$ cat src/rtl/ulpi_phy_emu_if.sv
// rtl/ulpi_phy_emu_if.sv - ULPI bus between the link (master) and the PHY emulator (slave)
interface ulpi_phy_emu_if;
  logic       ULPI_RESETN;
  logic       ULPI_STP;
  logic [7:0] ULPI_DATA_IN;
  logic [7:0] ULPI_DATA_OUT;
  logic       ULPI_DATA_OE;
  logic       ULPI_DIR;
  logic       ULPI_NXT;

  modport master (
    output ULPI_RESETN, ULPI_STP, ULPI_DATA_IN,
    input  ULPI_DATA_OUT, ULPI_DATA_OE, ULPI_DIR, ULPI_NXT
  );

  modport slave (
    input  ULPI_RESETN, ULPI_STP, ULPI_DATA_IN,
    output ULPI_DATA_OUT, ULPI_DATA_OE, ULPI_DIR, ULPI_NXT
  );
endinterface

$ cat src/rtl/ulpi_phy_emu.sv
// rtl/ulpi_phy_emu.sv - PHY-side ULPI responder
// One FSM whose bus outputs are registered from the next-state decode.
module ulpi_phy_emu #(
  parameter int RESET_DIR_CYCLES = 4,
  parameter int POST_RESET_IDLE  = 4,
  parameter int STP_TIMEOUT      = 16
) (
  input  logic          CLK,
  input  logic          RST,
  ulpi_phy_emu_if.slave ulpi,
  input  logic [1:0]    LINESTATE,
  input  logic [1:0]    VBUS,
  output logic [7:0]    FUNC_CTRL,
  output logic [7:0]    OTG_CTRL,
  output logic [3:0]    TX_PID,
  output logic [15:0]   TX_BYTE_CNT,
  output logic          TX_DONE,
  output logic          ERR
);
  typedef enum logic [3:0] {
    S_RESET_HOLD, S_POST_IDLE, S_RX_TURN, S_RX_DATA, S_IDLE,
    S_WR_ACKCMD, S_WR_ACKDATA, S_WR_WAITSTP,
    S_RD_ACKCMD, S_RD_TURN, S_RD_DATA, S_TX_ACK
  } state_t;

  state_t      state_q, state_d;
  logic [7:0]  cnt_q, cnt_d;
  logic [5:0]  addr_q, addr_d;
  logic [7:0]  wdata_q, wdata_d;
  logic [3:0]  pid_q, pid_d;
  logic [15:0] bytes_q, bytes_d;
  logic [7:0]  func_q, func_d, ifc_q, ifc_d, otg_q, otg_d, scratch_q, scratch_d;
  logic [7:0]  last_rxcmd_q, last_rxcmd_d;
  logic        dir_q, dir_d, nxt_q, nxt_d, oe_q, oe_d;
  logic [7:0]  dout_q, dout_d;
  logic [3:0]  tx_pid_q, tx_pid_d;
  logic [15:0] tx_cnt_q, tx_cnt_d;
  logic        tx_done_q, tx_done_d, err_q, err_d;
  logic [7:0]  rxcmd, rd_val;

  assign rxcmd = {4'b0000, VBUS, LINESTATE};

  // op 0 = write, 1 = set, 2 = clear
  function automatic logic [7:0] wr_apply(input logic [7:0] cur, input logic [5:0] op,
                                          input logic [7:0] d);
    case (op)
      6'd0:    wr_apply = d;
      6'd1:    wr_apply = cur | d;
      default: wr_apply = cur & ~d;
    endcase
  endfunction

  always_comb begin
    rd_val = 8'h00;
    case (addr_q)
      6'h00:               rd_val = 8'h24;
      6'h01:               rd_val = 8'h04;
      6'h02:               rd_val = 8'h06;
      6'h04, 6'h05, 6'h06: rd_val = func_q;
      6'h07, 6'h08, 6'h09: rd_val = ifc_q;
      6'h0A, 6'h0B, 6'h0C: rd_val = otg_q;
      6'h16, 6'h17, 6'h18: rd_val = scratch_q;
      default:             rd_val = 8'h00;
    endcase
  end

  always_comb begin
    state_d      = state_q;
    cnt_d        = cnt_q;
    addr_d       = addr_q;
    wdata_d      = wdata_q;
    pid_d        = pid_q;
    bytes_d      = bytes_q;
    func_d       = func_q;
    ifc_d        = ifc_q;
    otg_d        = otg_q;
    scratch_d    = scratch_q;
    last_rxcmd_d = last_rxcmd_q;
    tx_pid_d     = tx_pid_q;
    tx_cnt_d     = tx_cnt_q;
    dir_d        = 1'b0;
    nxt_d        = 1'b0;
    oe_d         = 1'b0;
    dout_d       = 8'h00;
    tx_done_d    = 1'b0;
    err_d        = 1'b0;

    case (state_q)
      S_RESET_HOLD: begin
        dir_d = 1'b1;
        if (cnt_q == 8'(RESET_DIR_CYCLES - 1)) begin
          state_d = S_POST_IDLE;
          cnt_d   = 8'd0;
          dir_d   = 1'b0;
        end else begin
          cnt_d = cnt_q + 8'd1;
        end
      end
      S_POST_IDLE: begin
        if (cnt_q == 8'(POST_RESET_IDLE - 1)) begin
          state_d = S_RX_TURN;
          dir_d   = 1'b1;
        end else begin
          cnt_d = cnt_q + 8'd1;
        end
      end
      S_RX_TURN: begin
        state_d      = S_RX_DATA;
        dir_d        = 1'b1;
        oe_d         = 1'b1;
        dout_d       = rxcmd;
        last_rxcmd_d = rxcmd;
      end
      S_RX_DATA: state_d = S_IDLE;
      S_IDLE: begin
        // a line-state change pre-empts whatever the link put on the bus
        if (rxcmd != last_rxcmd_q) begin
          state_d = S_RX_TURN;
          dir_d   = 1'b1;
        end else begin
          case (ulpi.ULPI_DATA_IN[7:6])
            2'b10: begin
              state_d = S_WR_ACKCMD;
              nxt_d   = 1'b1;
              addr_d  = ulpi.ULPI_DATA_IN[5:0];
            end
            2'b11: begin
              state_d = S_RD_ACKCMD;
              nxt_d   = 1'b1;
              addr_d  = ulpi.ULPI_DATA_IN[5:0];
            end
            2'b01: begin
              state_d = S_TX_ACK;
              nxt_d   = 1'b1;
              pid_d   = ulpi.ULPI_DATA_IN[3:0];
              bytes_d = 16'd0;
              cnt_d   = 8'd0;
            end
            default: ;
          endcase
        end
      end
      S_WR_ACKCMD: begin
        state_d = S_WR_ACKDATA;
        nxt_d   = 1'b1;
      end
      S_WR_ACKDATA: begin
        state_d = S_WR_WAITSTP;
        wdata_d = ulpi.ULPI_DATA_IN;
        cnt_d   = 8'd0;
      end
      S_WR_WAITSTP: begin
        if (ulpi.ULPI_STP) begin
          case (addr_q)
            6'h04, 6'h05, 6'h06: func_d    = wr_apply(func_q, addr_q - 6'h04, wdata_q);
            6'h07, 6'h08, 6'h09: ifc_d     = wr_apply(ifc_q, addr_q - 6'h07, wdata_q);
            6'h0A, 6'h0B, 6'h0C: otg_d     = wr_apply(otg_q, addr_q - 6'h0A, wdata_q);
            6'h16, 6'h17, 6'h18: scratch_d = wr_apply(scratch_q, addr_q - 6'h16, wdata_q);
            default: ;
          endcase
          state_d = S_IDLE;
          if (func_d[5]) begin
            func_d[5] = 1'b0;
            state_d   = S_RESET_HOLD;
            cnt_d     = 8'd0;
            dir_d     = 1'b1;
          end
        end else if (cnt_q == 8'(STP_TIMEOUT - 1)) begin
          state_d = S_IDLE;
          err_d   = 1'b1;
        end else begin
          cnt_d = cnt_q + 8'd1;
        end
      end
      S_RD_ACKCMD: begin
        state_d = S_RD_TURN;
        dir_d   = 1'b1;
      end
      S_RD_TURN: begin
        state_d = S_RD_DATA;
        dir_d   = 1'b1;
        oe_d    = 1'b1;
        dout_d  = rd_val;
      end
      S_RD_DATA: state_d = S_IDLE;
      S_TX_ACK: begin
        if (ulpi.ULPI_STP) begin
          state_d   = S_IDLE;
          tx_pid_d  = pid_q;
          tx_cnt_d  = bytes_q;
          tx_done_d = 1'b1;
        end else if (cnt_q == 8'(STP_TIMEOUT - 1)) begin
          state_d = S_IDLE;
          err_d   = 1'b1;
        end else begin
          nxt_d   = 1'b1;
          cnt_d   = cnt_q + 8'd1;
          bytes_d = (bytes_q == 16'hFFFF) ? bytes_q : bytes_q + 16'd1;
        end
      end
      default: state_d = S_RESET_HOLD;
    endcase

    if (!ulpi.ULPI_RESETN) begin
      state_d      = S_RESET_HOLD;
      cnt_d        = 8'd0;
      func_d       = 8'h41;
      ifc_d        = 8'h00;
      otg_d        = 8'h06;
      scratch_d    = 8'h00;
      last_rxcmd_d = 8'h00;
      tx_pid_d     = 4'h0;
      tx_cnt_d     = 16'd0;
      dir_d        = 1'b1;
      nxt_d        = 1'b0;
      oe_d         = 1'b0;
      dout_d       = 8'h00;
      tx_done_d    = 1'b0;
      err_d        = 1'b0;
    end
  end

  always_ff @(posedge CLK or posedge RST) begin
    if (RST) begin
      state_q      <= S_RESET_HOLD;
      cnt_q        <= 8'd0;
      addr_q       <= 6'd0;
      wdata_q      <= 8'h00;
      pid_q        <= 4'h0;
      bytes_q      <= 16'd0;
      func_q       <= 8'h41;
      ifc_q        <= 8'h00;
      otg_q        <= 8'h06;
      scratch_q    <= 8'h00;
      last_rxcmd_q <= 8'h00;
      dir_q        <= 1'b1;
      nxt_q        <= 1'b0;
      oe_q         <= 1'b0;
      dout_q       <= 8'h00;
      tx_pid_q     <= 4'h0;
      tx_cnt_q     <= 16'd0;
      tx_done_q    <= 1'b0;
      err_q        <= 1'b0;
    end else begin
      state_q      <= state_d;
      cnt_q        <= cnt_d;
      addr_q       <= addr_d;
      wdata_q      <= wdata_d;
      pid_q        <= pid_d;
      bytes_q      <= bytes_d;
      func_q       <= func_d;
      ifc_q        <= ifc_d;
      otg_q        <= otg_d;
      scratch_q    <= scratch_d;
      last_rxcmd_q <= last_rxcmd_d;
      dir_q        <= dir_d;
      nxt_q        <= nxt_d;
      oe_q         <= oe_d;
      dout_q       <= dout_d;
      tx_pid_q     <= tx_pid_d;
      tx_cnt_q     <= tx_cnt_d;
      tx_done_q    <= tx_done_d;
      err_q        <= err_d;
    end
  end

  assign ulpi.ULPI_DIR      = dir_q;
  assign ulpi.ULPI_NXT      = nxt_q;
  assign ulpi.ULPI_DATA_OE  = oe_q;
  assign ulpi.ULPI_DATA_OUT = dout_q;
  assign FUNC_CTRL          = func_q;
  assign OTG_CTRL           = otg_q;
  assign TX_PID             = tx_pid_q;
  assign TX_BYTE_CNT        = tx_cnt_q;
  assign TX_DONE            = tx_done_q;
  assign ERR                = err_q;
endmodule

$ cat src/flat_wrapper.sv
// flat-port wrapper written by rule: the top's interface ports become plain ports
module ulpi_phy_emu_flat 
#(
  parameter int RESET_DIR_CYCLES = 4,
  parameter int POST_RESET_IDLE  = 4,
  parameter int STP_TIMEOUT      = 16
)
  (CLK, RST, LINESTATE, VBUS, FUNC_CTRL, OTG_CTRL, TX_PID, TX_BYTE_CNT, TX_DONE, ERR, ulpi_ULPI_RESETN, ulpi_ULPI_STP, ulpi_ULPI_DATA_IN, ulpi_ULPI_DATA_OUT, ulpi_ULPI_DATA_OE, ulpi_ULPI_DIR, ulpi_ULPI_NXT);
  ulpi_phy_emu_if ulpi_i ();
  input  logic CLK;
  input  logic RST;
  input  logic [1:0] LINESTATE;
  input  logic [1:0] VBUS;
  output logic [7:0] FUNC_CTRL;
  output logic [7:0] OTG_CTRL;
  output logic [3:0] TX_PID;
  output logic [15:0] TX_BYTE_CNT;
  output logic TX_DONE;
  output logic ERR;
  input wire logic [$bits(ulpi_i.ULPI_RESETN)-1:0] ulpi_ULPI_RESETN;
  input wire logic [$bits(ulpi_i.ULPI_STP)-1:0] ulpi_ULPI_STP;
  input wire logic [$bits(ulpi_i.ULPI_DATA_IN)-1:0] ulpi_ULPI_DATA_IN;
  output wire logic [$bits(ulpi_i.ULPI_DATA_OUT)-1:0] ulpi_ULPI_DATA_OUT;
  output wire logic [$bits(ulpi_i.ULPI_DATA_OE)-1:0] ulpi_ULPI_DATA_OE;
  output wire logic [$bits(ulpi_i.ULPI_DIR)-1:0] ulpi_ULPI_DIR;
  output wire logic [$bits(ulpi_i.ULPI_NXT)-1:0] ulpi_ULPI_NXT;
  assign ulpi_i.ULPI_RESETN = ulpi_ULPI_RESETN;
  assign ulpi_i.ULPI_STP = ulpi_ULPI_STP;
  assign ulpi_i.ULPI_DATA_IN = ulpi_ULPI_DATA_IN;
  assign ulpi_ULPI_DATA_OUT = ulpi_i.ULPI_DATA_OUT;
  assign ulpi_ULPI_DATA_OE = ulpi_i.ULPI_DATA_OE;
  assign ulpi_ULPI_DIR = ulpi_i.ULPI_DIR;
  assign ulpi_ULPI_NXT = ulpi_i.ULPI_NXT;
  ulpi_phy_emu #(.RESET_DIR_CYCLES(RESET_DIR_CYCLES), .POST_RESET_IDLE(POST_RESET_IDLE), .STP_TIMEOUT(STP_TIMEOUT)) u_core (.CLK(CLK), .RST(RST), .ulpi(ulpi_i), .LINESTATE(LINESTATE), .VBUS(VBUS), .FUNC_CTRL(FUNC_CTRL), .OTG_CTRL(OTG_CTRL), .TX_PID(TX_PID), .TX_BYTE_CNT(TX_BYTE_CNT), .TX_DONE(TX_DONE), .ERR(ERR));
endmodule
$ cat config.mk
export PLATFORM = asap7
export DESIGN_NAME = ulpi_phy_emu_flat
export DESIGN_NICKNAME = d
export VERILOG_FILES = /design/src/rtl/ulpi_phy_emu_if.sv /design/src/rtl/ulpi_phy_emu.sv /design/src/flat_wrapper.sv
export SDC_FILE = /design/constraint.sdc
export NUM_CORES = 1
export LEC_CHECK = 0
export BUFFER_PORTS_ARGS = -buffer_cell BUFx2_ASAP7_75t_R
export CAP_MARGIN = 5
export CORE_MARGIN = 2.5
export CORE_UTILIZATION = 45
export CORNER = BC
export DETAILED_ROUTE_END_ITERATION = 6
export GPL_TIMING_DRIVEN = 0
export PLACE_DENSITY = 0.66
export SLEW_MARGIN = 15
export SYNTH_ARGS = -nofsm -noshare
export SYNTH_HDL_FRONTEND = slang
export SYNTH_SLANG_ARGS = --single-unit
$ cat constraint.sdc
# times in ps, capacitances in fF
create_clock -name CLK -period 1250 [get_ports CLK]
set_clock_uncertainty 20 [all_clocks]
set_input_delay 312.5 -clock CLK [delete_from_list [all_inputs] [get_ports CLK]]
set_output_delay 312.5 -clock CLK [all_outputs]
set_load 5 [all_outputs]
==> reports/qor.csv, run 1 <==
metric,value,unit
start_util,0.465,
cts_tree,done,
max_stage_delay,44,ps
timing.rr.end,u_core.FUNC_CTRL[2],
routed.top_layer,M5,
core_area,209,sq um
worstSetupStartpointType,input port,
hold_buffers,0,
grt_pass1_vias,6355,
path_buf_inv,2,
synth_comb_area_leader,compound AO/OA/AOI/OAI gates,
overflow,0,
cts.sinks,114,
final_cell_mix,"DFFASRHQNx1 (114), TIEHIx1 (114), BUFx2 (105), INVx1 (88), NAND2x1 (78)",
grtUsageTotal,0.0680,
finalCriticalPeriod,480,ps
cts_setup_buffers,0,
wire_per_inst,2.16,um
synth_warnings,1,
ioPinCount,65,
cellLeakagePower,61.3,nW
finalHoldViolations,0,
drtAntennaViolNets,0,
hold_start,u_core.TX_PID[2],
regArea,43.2,sq um
setup_violations,0,
die_area,388,sq um
clkTransAtPathRegs,11,ps
n_antenna_cell,0,
hold_end,u_core.TX_PID[2],
cts_buffers,17,
drt-initial-drc-count,209,
synth_xor_area_frac,0.00824,
critical-path-top-delay-family,compound AO/OA/AOI/OAI gates,
m3RoutedLength,1.06,mm
grt_pass1_wl,3.40,mm
crit_required,1273,ps
cap_violations,0,
syn-cell-area,97.3,sq um
place_congestion,0.559,
synth_fa_ha_area_frac,0,
slew_headroom,0.639,
crit_fanout,10,
tns,0,ps
cp_slowest_cell,OR4x1,
yosys.area_share.simple,0.221,
r2r_cells,8,
die_y,19.7,um
fill_cells,1171,
vias,7244,
insertion_delay,65,ps
cp_cell_sequence,"BUFx2, XNOR2x2, OR4x1, AO21x1, OA31x2, BUFx3, OAI21x1, OA21x2",
max-vdd-ir-drop,1.22,mV
synthDistinctLibCells,38,
avgViaCountPerCell,7.12,
synth-compound-area-share,0.249,
post-route-drc-count,0,
dr.pass1.iters,4,
rsz0062_at_grt,false,
cts_max_path_buffers,2,
ys.flop_type,DFFASRHQNx1,
end_kind,flop,
routed_wirelength,2.20,mm
synth-seq-cells,114,
fp-row-count,53,
synthArstFlopShare,1.00,
hold_depth,1,
synth.avg_cell_area,0.138,sq um
dpl.hpwl,1.63,mm
ys_seq_area_frac,0.444,
p_per_area,2360,nW/um^2
fin_crit_sh,0.384,
tightest_slew,116,ps
grt_max_degree,42,
drive_gt1_frac,0.275,
clockRootBuffer,BUFx4,
wirelength_m2,857,um
dr_wl_m4,219,um
clock.fmax,2080,MHz
io_buffers,61,
hold_class,reg -> reg,
cp.arrival,503,ps
multi_input_area,46.5,sq um
outcome,finished clean,
r2r_slack,969,ps
reg2reg_from,u_core.state_q[2],
crit_type,in -> reg,
syn2layout_area_growth,19.0,%
nets,916,
cts_max_level,4,
drv_slew,0,
holdWs,18.7,ps
cts_resized,0,
die_w,19.7,um
syn_inst,705,
[worst max-delay path by stage]
| stage | start | end | slack (ps) | cells past startpoint |
|---|---|---|---|---|
| detailed placement | VBUS[0] | u_core.cnt_q[3] | 711 | 8 |
| CTS | u_core.OTG_CTRL[2] | OTG_CTRL[2] | 770 | 2 |
| floorplan | RST | u_core.FUNC_CTRL[0] | 616 | 1 |
| global route | u_core.OTG_CTRL[1] | OTG_CTRL[1] | 764 | 2 |
| finish | VBUS[0] | u_core.cnt_q[3] | 770 | 8 |
| global placement | RST | u_core.FUNC_CTRL[0] | 514 | 2 |
[routing by layer]
layer,GRT usage,vias up
M5,0.0162,0
M1,-,2712
M4,0.0272,59
M6,0,0
M3,0.131,410
M2,0.158,4063
M7,0,-
[per-stage QoR]
stage / worst slack (ps) / power (mW) / utilization / area (sq um) / cells
CTS: 770 / 0.275 / 0.553 / 116 / 1018
global route: 764 / 0.281 / 0.553 / 116 / 1018
detailed placement: 711 / 0.104 / 0.527 / 110 / 987
floorplan: 616 / 0.100 / - / 102 / 818
finish: 770 / 0.274 / 0.553 / 116 / 1018
global placement: 514 / 0.104 / 0.524 / 110 / 985
[flip-flops by register name, indices dropped and copies added, names as in the netlist, 6 cells and up]
register and count:
u_core.ifc_q 8, u_core.addr_q 6, u_core.scratch_q 8, u_core.wdata_q 8, u_core.FUNC_CTRL 7, u_core.TX_BYTE_CNT 16, u_core.cnt_q 8, u_core.bytes_q 16
u_core.ulpi.ULPI_DATA_OUT 8, u_core.OTG_CTRL 8
[cells by family (layout without fill, tap and decap cells)]
kind of cell,after synthesis,in the layout
buffers and inverters,137,231
AND/OR/NAND/NOR,232,232
XOR/XNOR,5,5
other,2,115
flip-flops,114,114
AO/OA/AOI/OAI,215,215
[cells in the mapped netlist, drive strengths merged, types with 15 or more instances]
| library cell | instances | area [sq um] |
|---|---|---|
| OR3 | 28 | 2.46 |
| OA21 | 37 | 3.78 |
| OR4 | 26 | 2.68 |
| OAI21 | 27 | 3.15 |
| OR2 | 22 | 1.92 |
| DFFASRHQN | 114 | 43.2 |
| NOR2 | 15 | 1.31 |
| BUF | 48 | 3.65 |
| AND3 | 25 | 2.20 |
| OAI22 | 21 | 3.06 |
| NAND2 | 78 | 6.82 |
| INV | 89 | 3.89 |
| AOI21 | 26 | 3.03 |
| AND2 | 17 | 1.49 |
| AO21 | 67 | 5.86 |
[cell type report]
class	count	area share
clock buffers	25	0.0419
tie cells	115	0.0434
multi-input cells	452	0.401
clock inverters	6	0.00416
repair buffers	63	0.0439
well taps	106	0.0267
flip-flops and latches	114	0.373
inverters	89	0.0339
plain buffers	48	0.0315
[where the power goes]
part / leakage (nW) / internal [mW] / total [mW] / switching (mW)
Clock: 4.93 / 0.111 / 0.171 / 0.0606
Sequential: 11.9 / 0.0828 / 0.0834 / 0.000554
Combinational: 44.4 / 0.00555 / 0.0191 / 0.0135
Power figures use the tool's default switching activity.
==> inputs of run 2 (changes only) <==
PLACE_DENSITY = 0.68   (was 0.66)
clock period = 415 ps   (was 1250 ps; I/O delays follow)
==> run 2 against run 1 <==
Compared with the run above: clock power rose to 3.1 times the previous value; utilization hardly changed; combinational power rose to 3.0 times the previous value; critical path depth stayed put; total power rose to 3.0 times the previous value; cell area about the same; largest power group unchanged; worst hold slack got worse by 2.1 ps.
==> reports/qor.csv, run 2 (synthesized netlist as in run 1, its figures left out) <==
metric,value,unit
outcome,finished clean,
cts_tree,done,
fin_crit_sh,0.678,
die_w,19.7,um
fp-row-count,53,
clkTransAtPathRegs,11,ps
critical_path.endpoint,u_core.FUNC_CTRL[4],
grt_max_degree,45,
tns,0,ps
dr_wl_m4,243,um
cts_resized,0,
vias,7284,
final_cells,1019,
finalHoldViolations,0,
crit_required,440,ps
post-route-drc-count,0,
cts_setup_buffers,0,
p_per_area,7170,nW/um^2
fill_cells,1151,
cpMostUsedCell,BUFx2,
cp_slowest_cell,DFFASRHQNx1,
final_util,0.553,
path_buf_inv,3,
crit_type,reg -> reg,
hold_buffers,0,
rsz0062_at_grt,false,
overflow,0,
drive_gt1_frac,0.276,
final_cell_mix,"DFFASRHQNx1 (114), TIEHIx1 (114), BUFx2 (103), INVx1 (88), NAND2x1 (78)",
cts_max_path_buffers,2,
nets,916,
max-vdd-ir-drop,2.76,mV
core_area,209,sq um
io_buffers,61,
cap_violations,0,
slew_headroom,0.686,
clock.fmax,3550,MHz
drv_slew,0,
syn2layout_area_growth,19.1,%
start_util,0.465,
insertion_delay,66,ps
cp_cell_sequence,"INVx1, NAND2x1, OR3x1, BUFx2, OR5x1, OR2x2, BUFx2, OAI21x1",
max_stage_delay,53,ps
setup_violations,0,
dpl.hpwl,1.63,mm
n_antenna_cell,0,
cp.arrival,307,ps
critPathLaunch,u_core.state_q[2],
reg2reg_from,u_core.state_q[2],
cp.depth,8,
placed_cell_area,110,sq um
dr.pass1.iters,4,
finalCriticalPeriod,281,ps
r2r_cells,8,
place_congestion,0.573,
cts.sinks,114,
wire_per_inst,2.14,um
cellLeakagePower,61.4,nW
m3RoutedLength,1.03,mm
wirelength_m2,853,um
drtAntennaViolNets,0,
tightest_slew,100,ps
routed_wirelength,2.18,mm
die_area,388,sq um
end_kind,flop,
cts_max_level,4,
worstSetupStartpointType,flop,
hold_class,reg -> reg,
clockRootBuffer,BUFx4,
critical-path-top-delay-family,simple AND/OR/NAND/NOR gates,
timing.rr.end,u_core.FUNC_CTRL[4],
cts_buffers,17,
grt_pass1_vias,6442,
drt-initial-drc-count,208,
power,830,uW
avgViaCountPerCell,7.15,
stdcell_area,116,sq um
r2r_slack,134,ps
grt_pass1_wl,3.43,mm
grtUsageTotal,0.0689,
die_y,19.7,um
place_inst,987,
ioPinCount,65,
crit_fanout,9,
## run 2: cell types whose count changed in the layout (fill, tap and decap cells not counted)
cell / change
BUFx12: -1
BUFx2: -2
INVx4: +2
BUFx8: +1
INVx3: -1
INVx5: +2
## run 2: worst min path at each step
stage                                startpoint  depth (start not counted)  slack (ps)                    end
after floorplan           u_core.TX_BYTE_CNT[2]                          1          17  u_core.TX_BYTE_CNT[2]
after global placement    u_core.TX_BYTE_CNT[5]                          1          18  u_core.TX_BYTE_CNT[5]
after detailed placement  u_core.TX_BYTE_CNT[5]                          1          19  u_core.TX_BYTE_CNT[5]
after CTS                       u_core.pid_q[2]                          1          17       u_core.TX_PID[2]
after global routing            u_core.pid_q[2]                          1          18       u_core.TX_PID[2]
final                           u_core.pid_q[0]                          1          17       u_core.TX_PID[0]
## run 2: final cells by class
cell class	instances	area, sq um	area share
repair buffers	63	5.09	0.0439
multi-input cells	452	46.5	0.401
inverters	89	3.92	0.0338
flip-flops and latches	114	43.2	0.373
clock buffers	23	4.65	0.0401
tie cells	115	5.03	0.0434
plain buffers	48	3.65	0.0315
clock inverters	9	0.787	0.00679
well taps	106	3.09	0.0267
## run 2: metrics by stage
| stage | worst slack, ps | hold WS [ps] |
|---|---|---|
| 3_5_place_dp | 82.3 | 18.9 |
| 6_report | 134 | 16.6 |
| 2_1_floorplan | 115 | 17.5 |
| 5_1_grt | 127 | 18.3 |
| 3_3_place_gp | 74.5 | 18.4 |
| 4_1_cts | 137 | 17.0 |
## run 2: routing by layer
| layer | vias to the layer above | GRT usage | part of all wire |
|---|---|---|---|
| M2 | 4071 | 0.163 | 0.39 |
| M3 | 434 | 0.129 | 0.47 |
| M4 | 62 | 0.0269 | 0.11 |
| M7 | - | 0 | 0 |
| M1 | 2713 | - | - |
| M6 | 2 | 0 | 0 |
| M5 | 2 | 0.0190 | 0.027 |
## run 2: power by group
group / internal, mW / switching [mW] / leakage (nW)
Combinational: 0.0167 / 0.0409 / 44.4
Clock: 0.327 / 0.194 / 5.01
Sequential: 0.249 / 0.00168 / 11.9
Total: 0.593 / 0.237 / 61.4
## run 2: worst register-to-register path, delay by kind of cell, from the launching register on
kind / cells / stage delay [ps]
AO/OA/AOI/OAI: 1 / 12
AND/OR/NAND/NOR: 4 / 102
buffers and inverters: 3 / 79
flip-flops: 1 / 53
==> inputs of run 3 (changes only) <==
ABC_AREA = 1   (was default)
clock period = 245 ps   (was 415 ps; I/O delays follow)
==> run 3 against run 2 <==
Compared with the run above: sequential cell count did not move; largest cell class unchanged; worst setup slack got worse by 130 ps; global-route usage fell by 0.099 points; area after synthesis rose by 13%.
==> reports/qor.csv, run 3 <==
metric,value,unit
synth_area_leaders,"DFFASRHQNx1 (39%), OAI21x1 (8.2%), NOR2x1 (7.3%)",
synthDistinctLibCells,36,
cts_max_path_buffers,2,
ys_seq_area_frac,0.394,
die_area,425,sq um
synth.most_common_cell,INVx1,
vias,7920,
synth_fa_ha_area_frac,0,
synth-compound-area-share,0.246,
clockRootBuffer,BUFx4,
fin_ws,4.56,ps
die_w,20.6,um
syn-cell-area,110,sq um
final_cell_mix,"INVx1 (122), DFFASRHQNx1 (114), TIEHIx1 (114), NOR2x1 (87), BUFx2 (86)",
final_common_cell,INVx1,
tns,0,ps
synth_commonest_cells,"INVx1 (127), DFFASRHQNx1 (114), NOR2x1 (91), NAND2x1 (80), OAI21x1 (77)",
hold_class,in -> async,
yosys.area_share.simple,0.258,
crit_fanout,8,
synth_top_area_frac,0.394,
end_kind,flop,
place_congestion,0.564,
p_per_area,15200,nW/um^2
avgViaCountPerCell,6.73,
grt_pass1_vias,6851,
worstSetupStartpointType,flop,
synth-seq-cells,114,
fin_crit_sh,0.981,
overflow,0,
pre_cts_slack,-38.6,ps
slew_headroom,0.694,
post-route-drc-count,0,
synth_comb_area_leader,simple AND/OR/NAND/NOR gates,
synthArstFlopShare,1.00,
cp.arrival,267,ps
clock.fmax,4160,MHz
crit_required,271,ps
rsz0062_at_grt,false,
setup_violations,0,
finalCriticalPeriod,240,ps
ioPinCount,65,
cts_tree,done,
grt_pass1_wl,3.70,mm
synth.avg_cell_area,0.135,sq um
drt-initial-drc-count,150,
cts.sinks,114,
synth_xor_area_frac,0.0190,
cellLeakagePower,72.5,nW
grt_max_degree,53,
drv_slew,0,
yosys.area.top_type,DFFASRHQNx1,
start_util,0.459,
insertion_delay,63,ps
nets,1067,
placed_cell_area,123,sq um
ys.flop_type,DFFASRHQNx1,
r2r_cells,8,
cts_max_level,4,
clkTransAtPathRegs,12,ps
routed_wirelength,2.44,mm
max-vdd-ir-drop,6.12,mV
syn2layout_area_growth,22.0,%
io_buffers,62,
drtAntennaViolNets,0,
fp-row-count,57,
outcome,finished clean,
dpl.hpwl,1.85,mm
die_y,20.6,um
cts_buffers,17,
dr.pass1.iters,4,
wire_per_inst,2.07,um
tightest_slew,97.9,ps
stdcell_area,134,sq um
cap_violations,0,
synth_warnings,1,
grtUsageTotal,0.0679,
finalHoldViolations,0,
syn_inst,811,
crit_type,reg -> reg,
n_antenna_cell,0,
drive_gt1_frac,0.261,
core_area,239,sq um
final_util,0.559,
[run 3: changes by cell type after synthesis, sizes merged, moves of 16 or more]
cell	delta
NAND3	+16
OAI21	+50
OR2	-20
OR4	-22
OA21	-27
BUF	-17
NAND2	+28
AO22	+21
OR3	-28
NOR2	+87
INV	+50
[run 3: logic make-up after synthesis]
kind of cell,Yosys count
simple gates,277
compound gates,235
buf+inv,170
flops,114
xor+xnor,13
other cells,2
[run 3: what timing repair did]
action	CTS	global route
hold buffers	3	0
setup buffers	23	18
endpoints found under the setup margin	75	50
hold endpoints to repair	27	0
pin swaps	6	4
resized for setup	11	10
[run 3: routing by layer]
| metal | vias up | track usage | share of wire | wire (um) |
|---|---|---|---|---|
| M3 | 396 | 0.138 | 0.50 | 1230 |
| M4 | 62 | 0.0200 | 0.089 | 217 |
| M5 | 0 | 0.0172 | 0.030 | 73 |
| M2 | 4467 | 0.154 | 0.38 | 923 |
| M7 | - | 0 | 0 | 0 |
| M6 | 0 | 0 | 0 | 0 |
| M1 | 2995 | - | - | - |
[run 3: worst paths after layout]
kind	end	startpoint	slack [ps]
min	u_core.addr_q[4]	RST	1
min in group CLK	u_core.state_q[0]	ulpi_ULPI_DATA_IN[6]	5
min reg2reg	u_core.OTG_CTRL[6]	u_core.OTG_CTRL[6]	18
max reg2reg	u_core.FUNC_CTRL[4]	u_core.addr_q[2]	5
max in group asynchronous	u_core.FUNC_CTRL[0]	RST	118
max	u_core.FUNC_CTRL[4]	u_core.addr_q[2]	5
[run 3: power by group]
group | switching [mW] | internal (mW)
sequential | 0.0406 | 0.482
combinational | 0.397 | 0.216
clock | 0.313 | 0.588
[run 3: stage by stage]
stage	cells	hold slack (ps)	power [mW]
after floorplan	924	16.3	1.01
after CTS	1159	3.77	2.02
after detailed placement	1102	17.9	1.09
after global routing	1177	1.68	2.10
final	1177	1.11	2.04
after global placement	1100	17.2	1.08
[run 3: worst max-delay path: stages, from the launching register on]
cell	delay, ps
DFFASRHQNx1	46
BUFx3	20
NOR2x2	15
AND3x1	21
BUFx3	21
INVx2	14
OR4x1	29
BUFx2	24
OAI22x1	11
[run 3: final cells by class]
class	count	area, sq um
tie cells	115	5.03
inverters	139	6.46
clock buffers	26	5.09
fillers	1347	105
plain buffers	31	2.87
well taps	114	3.32
flip-flops and latches	114	43.2
multi-input cells	525	58.2
clock inverters	5	0.423
repair buffers	108	9.26
